$ cat src/rtl/uart_pkg.sv
// Shared UART types and helpers: FSM state encoding, parity modes, baud divisor.
package uart_pkg;

    typedef enum logic [2:0] {
        StIdle,
        StStart,
        StData,
        StParity,
        StStop
    } state_t;

    localparam int unsigned PAR_NONE = 0;
    localparam int unsigned PAR_ODD  = 1;
    localparam int unsigned PAR_EVEN = 2;

    function automatic int unsigned baud_count(input int unsigned clk_freq,
                                               input int unsigned baud_rate);
        return clk_freq / baud_rate;
    endfunction

endpackage

$ cat src/rtl/uart_baud_gen.sv
// Bit-period timer: reloads to COUNT-1 on a frame start or at each bit end,
// and flags the last clk cycle of every bit while enabled.
module uart_baud_gen #(
    parameter int unsigned COUNT = 4
) (
    input  logic clk,
    input  logic rst_n,
    input  logic reload,
    input  logic en,
    output logic bit_end
);

    localparam int unsigned W = $clog2(COUNT);
    localparam logic [W-1:0] LAST = W'(COUNT - 1);

    logic [W-1:0] cnt;

    always_ff @(posedge clk or negedge rst_n) begin
        if (!rst_n) begin
            cnt <= '0;
        end else if (reload || bit_end) begin
            cnt <= LAST;
        end else if (en) begin
            cnt <= cnt - W'(1);
        end
    end

    assign bit_end = en && (cnt == '0);

endmodule

$ cat src/rtl/uart_tx_cfg.sv
// Configurable UART transmitter: start, DATA_BITS LSB first, optional parity, 1-2 stop bits.
// Define UART_TX_FIFO_EN to put a FIFO_DEPTH-entry word FIFO in front for back-to-back frames.
module uart_tx_cfg
    import uart_pkg::*;
#(
    parameter int unsigned CLK_FREQ   = 50000000,
    parameter int unsigned BAUD_RATE  = 9600,
    parameter int unsigned DATA_BITS  = 8,
    parameter int unsigned PARITY     = 0,
    parameter int unsigned STOP_BITS  = 1,
    parameter int unsigned FIFO_DEPTH = 4
) (
    input  logic                 clk,
    input  logic                 rst_n,
    input  logic [DATA_BITS-1:0] data_in,
    input  logic                 send,
    output logic                 ready,
    output logic                 tx,
    output logic                 busy,
    output logic                 tx_done
);

    localparam int unsigned BAUD_COUNT = baud_count(CLK_FREQ, BAUD_RATE);
    localparam int unsigned BW = $clog2(DATA_BITS + 1);
    localparam logic [BW-1:0] DATA_LAST = BW'(DATA_BITS - 1);
    localparam logic [BW-1:0] STOP_LAST = BW'(STOP_BITS - 1);

    generate
        if (BAUD_COUNT < 2) begin : g_bad_baud
            $error("uart_tx_cfg: CLK_FREQ/BAUD_RATE must be >= 2");
        end
        if (DATA_BITS < 5 || DATA_BITS > 9) begin : g_bad_data
            $error("uart_tx_cfg: DATA_BITS must be 5..9");
        end
        if (PARITY > PAR_EVEN) begin : g_bad_parity
            $error("uart_tx_cfg: PARITY must be 0, 1 or 2");
        end
        if (STOP_BITS < 1 || STOP_BITS > 2) begin : g_bad_stop
            $error("uart_tx_cfg: STOP_BITS must be 1 or 2");
        end
        if (FIFO_DEPTH < 2 || (FIFO_DEPTH & (FIFO_DEPTH - 1)) != 0) begin : g_bad_fifo
            $error("uart_tx_cfg: FIFO_DEPTH must be a power of 2 >= 2");
        end
    endgenerate

    state_t               state;
    logic [DATA_BITS-1:0] shift;
    logic [BW-1:0]        bit_idx;
    logic                 par_bit;
    logic                 bit_end;
    logic                 baud_en;
    logic                 accept;
    logic                 load;
    logic                 frame_end;
    logic [DATA_BITS-1:0] load_word;

    assign accept    = send && ready;
    assign baud_en   = (state != StIdle);
    assign frame_end = (state == StStop) && bit_end && (bit_idx == STOP_LAST);

    uart_baud_gen #(
        .COUNT(BAUD_COUNT)
    ) u_baud (
        .clk    (clk),
        .rst_n  (rst_n),
        .reload (load),
        .en     (baud_en),
        .bit_end(bit_end)
    );

`ifdef UART_TX_FIFO_EN
    localparam int unsigned AW = $clog2(FIFO_DEPTH);

    logic [DATA_BITS-1:0] mem [FIFO_DEPTH];
    logic [AW-1:0]        wr_ptr;
    logic [AW-1:0]        rd_ptr;
    logic [AW:0]          count;
    logic                 empty;
    logic                 full;
    logic                 bypass;
    logic                 push;
    logic                 pop;

    assign empty = (count == '0);
    assign full  = (count == (AW + 1)'(FIFO_DEPTH));
    assign ready = !full;

    // An idle serialiser with nothing queued takes the word straight from data_in.
    assign bypass    = accept && (state == StIdle) && empty;
    assign push      = accept && !bypass;
    assign pop       = !empty && ((state == StIdle) || frame_end);
    assign load      = bypass || pop;
    assign load_word = pop ? mem[rd_ptr] : data_in;

    always_ff @(posedge clk) begin
        if (push) begin
            mem[wr_ptr] <= data_in;
        end
    end

    always_ff @(posedge clk or negedge rst_n) begin
        if (!rst_n) begin
            wr_ptr <= '0;
            rd_ptr <= '0;
            count  <= '0;
        end else begin
            if (push) begin
                wr_ptr <= wr_ptr + AW'(1);
            end
            if (pop) begin
                rd_ptr <= rd_ptr + AW'(1);
            end
            if (push && !pop) begin
                count <= count + (AW + 1)'(1);
            end else if (pop && !push) begin
                count <= count - (AW + 1)'(1);
            end
        end
    end
`else
    // Held low during the tx_done cycle so every frame is followed by an idle cycle.
    assign ready     = (state == StIdle) && !tx_done;
    assign load      = accept;
    assign load_word = data_in;
`endif

    always_ff @(posedge clk or negedge rst_n) begin
        if (!rst_n) begin
            state   <= StIdle;
            shift   <= '0;
            bit_idx <= '0;
            par_bit <= 1'b0;
            tx      <= 1'b1;
            busy    <= 1'b0;
            tx_done <= 1'b0;
        end else begin
            // Pin outputs trail the state by one cycle, so each state period maps onto one bit.
            case (state)
                StStart:  tx <= 1'b0;
                StData:   tx <= shift[0];
                StParity: tx <= par_bit;
                default:  tx <= 1'b1;
            endcase
            busy    <= (state != StIdle);
            tx_done <= frame_end;

            if (load) begin
                shift   <= load_word;
                par_bit <= (PARITY == PAR_ODD) ? ~^load_word : ^load_word;
            end

            case (state)
                StIdle: begin
                    if (load) begin
                        state <= StStart;
                    end
                end
                StStart: begin
                    if (bit_end) begin
                        state   <= StData;
                        bit_idx <= '0;
                    end
                end
                StData: begin
                    if (bit_end) begin
                        shift <= shift >> 1;
                        if (bit_idx == DATA_LAST) begin
                            bit_idx <= '0;
                            state   <= (PARITY != PAR_NONE) ? StParity : StStop;
                        end else begin
                            bit_idx <= bit_idx + BW'(1);
                        end
                    end
                end
                StParity: begin
                    if (bit_end) begin
                        state <= StStop;
                    end
                end
                StStop: begin
                    if (bit_end) begin
                        if (bit_idx == STOP_LAST) begin
                            bit_idx <= '0;
                            state   <= load ? StStart : StIdle;
                        end else begin
                            bit_idx <= bit_idx + BW'(1);
                        end
                    end
                end
                default: state <= StIdle;
            endcase
        end
    end

endmodule
$ cat config.mk
export PLATFORM = ihp-sg13g2
export DESIGN_NAME = uart_tx_cfg
export DESIGN_NICKNAME = d
export VERILOG_FILES = /design/src/rtl/uart_pkg.sv /design/src/rtl/uart_baud_gen.sv /design/src/rtl/uart_tx_cfg.sv
export SDC_FILE = /design/constraint.sdc
export NUM_CORES = 1
export LEC_CHECK = 0
export ABC_AREA = 1
export BUFFER_PORTS_ARGS = -buffer_cell sg13g2_buf_1
export CAP_MARGIN = 15
export CELL_PAD_IN_SITES_DETAIL_PLACEMENT = 1
export CELL_PAD_IN_SITES_GLOBAL_PLACEMENT = 1
export CORE_ASPECT_RATIO = 1.25
export CORE_MARGIN = 35
export CORE_UTILIZATION = 46
export CTS_CLUSTER_DIAMETER = 100
export DETAILED_ROUTE_END_ITERATION = 10
export PLACE_DENSITY_LB_ADDON = 0.05
export SLEW_MARGIN = 10
export SYNTH_ARGS = -nofsm -noshare
export SYNTH_HDL_FRONTEND = slang
export SYNTH_SLANG_ARGS = --single-unit
$ cat constraint.sdc
create_clock -name clk -period 1.47 [get_ports clk]
set_input_delay 0.147 -clock clk [delete_from_list [all_inputs] [get_ports clk]]
set_output_delay 0.147 -clock clk [all_outputs]
set_load 0.01 [all_outputs]
==> impl_metrics.tcl, run 1 <==
set metrics [dict create \
    worst_path_max_delay_cell "sg13g2_dfrbpq_1" \
    outcome "completed" \
    max_cap_viol_count 0 \
    cts_repair_resize_count 0 \
    clockRootBuffer "sg13g2_buf_4" \
    timing.critical_path.slowest_cell_delay_ns 0.21 \
    final-hold-violation-count 0 \
    detail_route.vias_per_cell 5.84 \
    post-route-period-util 0.889 \
    die_x_um 142 \
    area_growth_pct 9.67 \
    synthDominantCellAreaShare 0.532 \
    cts_num_sinks 32 \
    dieHeight_um 159 \
    layout_min_cycle_time_ns 1.31 \
    total_number_of_vias 1296 \
    yosysMostFrequentCell "sg13g2_nand2_1" \
    postLayoutCoreUtil 0.543 \
    metal4_usage 0 \
    report.final.setup_viol 0 \
    vdd_drop_max_v 0.00465 \
    worst_hold_path_type "input port to register" \
    antennaDiodeCount 0 \
    drcViolationCount 0 \
    clock_pin_slew_worst_setup_and_hold_paths_ns 0.04 \
    synth_nets 203 \
    grt-ovfl-total 0 \
    area_of_the_multi_input_gates_sq_um 1240 \
    syn_avg_cell_area_sq_um 15.3 \
    ys_seq_area_frac 0.532 \
    cells_after_synth 192 \
    setup_total_negative_slack_ns 0 \
    syn_area_sq_um 2940 \
    postRouteAntennaNets 0 \
    criticalPathCategory "register to register" \
    detailedRoute.firstPassIterationCount 4 \
    gr-max-usage-layer "Metal2" \
    dominantRegCellSynth "sg13g2_dfrbpq_1" \
    total_leakage_power_nw 161 \
    dp_hpwl_um 4330 \
    worstSetupEndpointType "register" \
    worst_setup_path_start_kind "register" \
    io_buffer_count 14 \
    unrepaired_setup_endpoints_after_global_routing "false" \
    max_slew.worst_pin.slew_ns 0.292 \
    post-cts-setup-buffer-count 0 \
    most_used_standard_cells_in_the_synthesized_netlist "sg13g2_nand2_1, sg13g2_dfrbpq_1, sg13g2_inv_1" \
    seq_area_sq_um 1570 \
    floorplan.die_area_sq_um 22600 \
    place_congestion 0.480 \
    core-area_sq_um 5950 \
    post_detailed_routing_wire_length_um 5370 \
    vias_in_the_first_global_route 1382 \
    slew_headroom 0.884 \
    clock_tree_from_tritoncts "done" \
    slew_violations 0 \
    global_route.usage.metal3 0.0491 \
    cts_made_buffers 9 \
    yosys.area.top_type "sg13g2_dfrbpq_1" \
    detailedRoute.firstIterationViolations 87 \
    yosys_register_bits 32 \
    worstPathCellList "nor3_2 -> nand3_1 -> inv_2 -> nand3_1 -> buf_1 -> a21oi_2 -> inv_1 -> nand3_1" \
    globalRouteTotalUtil 0.0347 \
    initial_utilization 0.495 \
    clk-insertion-delay-late_ns 0.22 \
    clock_tree.buffer_depth 2 \
    post_synth_main_area_contributors "sg13g2_dfrbpq_1, sg13g2_nand2_1, sg13g2_a21oi_1" \
    clock-skew-final_ns 0.00445 \
    quantity_of_hold_fixing_buffers_added_after_cts 0 \
    detail_route.wl_per_cell_um 24.2 \
    cp_data_required_time_ns 1.57 \
    nets 235 \
    grt_pass1_wl_um 8700 \
    synth.lib_cells_used.distinct 22 \
    post_route_cells_drive_above_1_share 0.0856 \
    yosys_warnings 1 \
    worst-path-max-fanout 7 \
    tap_cell_instance_count 0 \
    grt_start_max_net_pins 9 \
    pins_over_their_fanout_limit 0 \
    maxClockFrequency_mhz 765 \
    gr-usage-metal2 0.0939 \
    num-fill-cells 417 \
    power_density_nw_per_um2 821 \
    crit_path_frequent_cell "sg13g2_nand3_1" \
    worst_path_arrival_time_ns 1.40 \
    antenna_found_initial 0 \
    ctsHtreeMaxLevel 3 \
    rows 22 \
    design.portCount 15 \
]
==> flip-flops by register name (all words and copies together) (netlist names) <==
name        count
state           3
tx              1
u_baud.cnt     13
shift           8
busy            1
tx_done         1
par_bit         1
bit_idx         4
==> cell usage in the layout, fill, tap and decap left out, types with 2 or more instances in the layout <==
cell and instances:
sg13g2_nor3_1 2, sg13g2_nand3b_1 2, sg13g2_nor2_1 15, sg13g2_buf_1 21, sg13g2_a21o_1 2, sg13g2_xor2_1 3, sg13g2_buf_4 9, sg13g2_nor2b_1 9
sg13g2_a21oi_2 2, sg13g2_inv_1 22, sg13g2_o21ai_1 9, sg13g2_xnor2_1 8, sg13g2_a21oi_1 17, sg13g2_and2_1 2, sg13g2_nor2_2 4, sg13g2_dfrbpq_1 32
sg13g2_a22oi_1 2, sg13g2_nand3_1 9, sg13g2_nand4_1 2, sg13g2_nand2_1 46
==> critical path, delay by kind of cell (launching register included) <==
family / cells / cell delay (ns)
flops: 1 / 0.21
simple gates: 4 / 0.46
buf+inv: 3 / 0.35
compound gates: 1 / 0.16
==> layout make-up <==
type / instances / share of cell area
Sequential cell: 32 / 0.485
Multi-Input combinational cell: 136 / 0.385
Timing Repair Buffer: 22 / 0.0500
Clock buffer: 9 / 0.0404
Inverter: 23 / 0.0393
==> metal layers <==
layer | vias to the layer above | wire [um]
Metal5 | - | 0
Metal4 | 0 | 44
Metal3 | 13 | 2070
Metal2 | 573 | 3250
Metal1 | 710 | -
==> power by group <==
group	total (W)	switching, W	internal (W)
Clock	0.000417	0.000193	0.000223
Sequential	0.00165	0.000112	0.00153
Combinational	0.000591	0.000364	0.000227
==> worst paths after layout <==
| path | start | to | slack (ns) | depth (start not counted) |
|---|---|---|---|---|
| worst max-delay path | u_baud.cnt[1] | u_baud.cnt[4] | 0.16 | 8 |
| worst min-delay path | data_in[7] | shift[7] | 0.14 | 3 |
| worst max register to register | u_baud.cnt[1] | u_baud.cnt[4] | 0.16 | 8 |
| worst min register to register | shift[1] | shift[1] | 0.30 | 2 |
| max in group asynchronous | rst_n | state[2] | 0.88 | 3 |
| min in group asynchronous | rst_n | shift[3] | 0.23 | 1 |
==> logic make-up after synthesis <==
family          Yosys count  synth area share
compound gates           32             0.106
xor+xnor                 11            0.0542
buf+inv                  24            0.0456
flops                    32             0.532
simple gates             93             0.262
==> stage by stage <==
stage	worst slack [ns]	cell area, sq um	total power (W)	hold WS [ns]	instances
6_report	0.164	3230	0.00265	0.141	222
5_1_grt	0.0308	3230	0.00281	0.136	222
4_1_cts	0.168	3230	0.00268	0.134	222
3_5_place_dp	0.189	3100	0.00226	0.290	213
3_3_place_gp	0.270	3100	0.00222	0.283	213
2_1_floorplan	0.325	2940	0.00206	0.244	192
Note: power is estimated with default switching activity, not from simulation.
==> run 2: changes to the inputs <==
Settings changed: CORE_UTILIZATION 46 to 45.
==> run 2 against run 1 <==
Maximum frequency decreased by 0.96%. Cell area grew 1.1%. Sequential power hardly changed.
==> impl_metrics.tcl, run 2 (synthesized netlist as in run 1, its figures left out) <==
set metrics [dict create \
    timing.hold.worst_endpoint "shift[7]" \
    quantity_of_hold_fixing_buffers_added_after_cts 0 \
    slew_violations 0 \
    postRouteAntennaNets 0 \
    cp_data_required_time_ns 1.56 \
    p_switching_w 0.000674 \
    drcViolationCount 0 \
    registers_with_the_highest_flip_flop_counts "u_baud.cnt (13), shift (8), bit_idx (4)" \
    pins_over_their_fanout_limit 0 \
    preCtsSetupSlack_ns 0.157 \
    cts_num_sinks 32 \
    io_buffer_count 14 \
    final-hold-violation-count 0 \
    rows 23 \
    total_number_of_vias 1332 \
    power_switching_share 0.253 \
    criticalPathCategory "register to register" \
    clock_pin_slew_worst_setup_and_hold_paths_ns 0.04 \
    cts_made_buffers 9 \
    die_x_um 142 \
    worst_path_arrival_time_ns 1.41 \
    detail_route.wl_per_cell_um 24.1 \
    area_growth_pct 10.8 \
    globalRouteTotalUtil 0.0348 \
    largest_register_ff_count 13 \
    clock_tree.buffer_depth 2 \
    worst-path-max-fanout 8 \
    clockRootBuffer "sg13g2_buf_4" \
    timing.rr.start "u_baud.cnt[1]" \
    setup_total_negative_slack_ns 0 \
    grt_start_max_net_pins 9 \
    vdd_drop_max_v 0.00951 \
    detailedRoute.firstPassIterationCount 4 \
    whs_path_depth 3 \
    hp-start "data_in[7]" \
    cts_repair_resize_count 0 \
    register_share_of_total_power 0.616 \
    final_cell_mix "sg13g2_nand2_1, sg13g2_dfrbpq_1, sg13g2_buf_1, sg13g2_inv_1, sg13g2_a21oi_1" \
    worstPathCellList "nor3_2 -> nand3_1 -> inv_2 -> nand3_1 -> buf_1 -> a21oi_2 -> nor2_1 -> a21oi_1" \
    r2r_end "bit_idx[0]" \
    post_detailed_routing_wire_length_um 5470 \
    worst-r2r-cell-count 8 \
    p_int_w 0.00199 \
    detail_route.vias_per_cell 5.87 \
    placed_area_sq_um 3130 \
    power_frac_comb 0.229 \
    worstSetupEndpointType "register" \
    mostFrequentLayoutCell "sg13g2_nand2_1" \
    floorplan.die_area_sq_um 22800 \
    rrSetupSlack_ns 0.15 \
    postLayoutCoreUtil 0.521 \
    clock-skew-final_ns 0.00423 \
    max_slew.worst_pin.slew_ns 0.287 \
    report.final.setup_viol 0 \
    max_cap_viol_count 0 \
    post-route-period-util 0.897 \
    worst_path_max_delay_cell "sg13g2_dfrbpq_1" \
    crit_path_frequent_cell "sg13g2_nand3_1" \
    worst-path-stages 8 \
    worst_setup_margin_ns 0.151 \
    ctsHtreeMaxLevel 3 \
    final_area_sq_um 3260 \
    power_density_nw_per_um2 817 \
    antennaDiodeCount 0 \
    initial_utilization 0.470 \
    critPathBufInv 2 \
    tap_cell_instance_count 0 \
    total_leakage_power_nw 178 \
    slew_headroom 0.885 \
    antenna_found_initial 0 \
    nets 240 \
    clk-insertion-delay-late_ns 0.22 \
    dieHeight_um 160 \
    core-area_sq_um 6260 \
    post-cts-setup-buffer-count 0 \
    vias_in_the_first_global_route 1432 \
    place_congestion 0.499 \
    detailedRoute.firstIterationViolations 78 \
    outcome "completed" \
    grt_pass1_wl_um 8730 \
    maxClockFrequency_mhz 758 \
    clock_tree_from_tritoncts "done" \
    layout_min_cycle_time_ns 1.32 \
    worst_setup_path_start_kind "register" \
    p_clk_frac 0.156 \
    unrepaired_setup_endpoints_after_global_routing "false" \
    design.portCount 15 \
    critical-path-top-delay-family "simple AND/OR/NAND/NOR gates" \
    worst_hold_path_type "input port to register" \
    timing.critical_path.slowest_cell_delay_ns 0.22 \
    regMostFlops "u_baud.cnt" \
    post_route_cells_drive_above_1_share 0.0793 \
    grt-ovfl-total 0 \
    dp_hpwl_um 4480 \
]
## run 2: worst reg2reg max path: stages (launching register included)
cell	delay, ns
sg13g2_dfrbpq_1	0.22
sg13g2_nor3_2	0.15
sg13g2_nand3_1	0.15
sg13g2_inv_2	0.05
sg13g2_nand3_1	0.16
sg13g2_buf_1	0.15
sg13g2_a21oi_2	0.17
sg13g2_nor2_1	0.07
sg13g2_a21oi_1	0.07
## run 2: final cells by class
cell class              instances  area, sq um
repair buffers                 27          196
multi-input cells             136         1240
flip-flops and latches         32         1570
fillers                       449         3000
clock buffers                   9          131
inverters                      23          127
## run 2: how the worst max path moves through the flow
stage	endpoint	slack [ns]	start
global route	bit_idx[1]	0.02	u_baud.cnt[1]
CTS	bit_idx[1]	0.13	u_baud.cnt[1]
floorplan	shift[0]	0.33	u_baud.cnt[1]
detailed placement	bit_idx[2]	0.16	u_baud.cnt[1]
global placement	bit_idx[2]	0.24	u_baud.cnt[1]
finish	bit_idx[0]	0.15	u_baud.cnt[1]
## run 2: per-stage QoR
stage	hold WS, ns	std cells	total power [W]
2_1_floorplan	0.244	192	0.00206
3_3_place_gp	0.286	218	0.00223
3_5_place_dp	0.293	218	0.00227
4_1_cts	0.135	227	0.00270
5_1_grt	0.136	227	0.00282
6_report	0.149	227	0.00267
## run 2: power by group through the flow
stage	Clock (W)	Combinational, W	Sequential [W]
final	0.000415	0.000610	0.00164
after global routing	0.000463	0.000696	0.00166
after CTS	0.000429	0.000621	0.00165
after detailed placement	0	0.000617	0.00166
after global placement	0	0.000583	0.00165
after floorplan	0	0.000427	0.00163
## run 2: routing by layer
metal   global-route usage  vias to the layer above  wire length [um]
Metal5                   0                        -                 2
Metal4                   0                        2               101
Metal3              0.0549                       17              2320
Metal2              0.0870                      596              3050
Metal1                   -                      717                 -
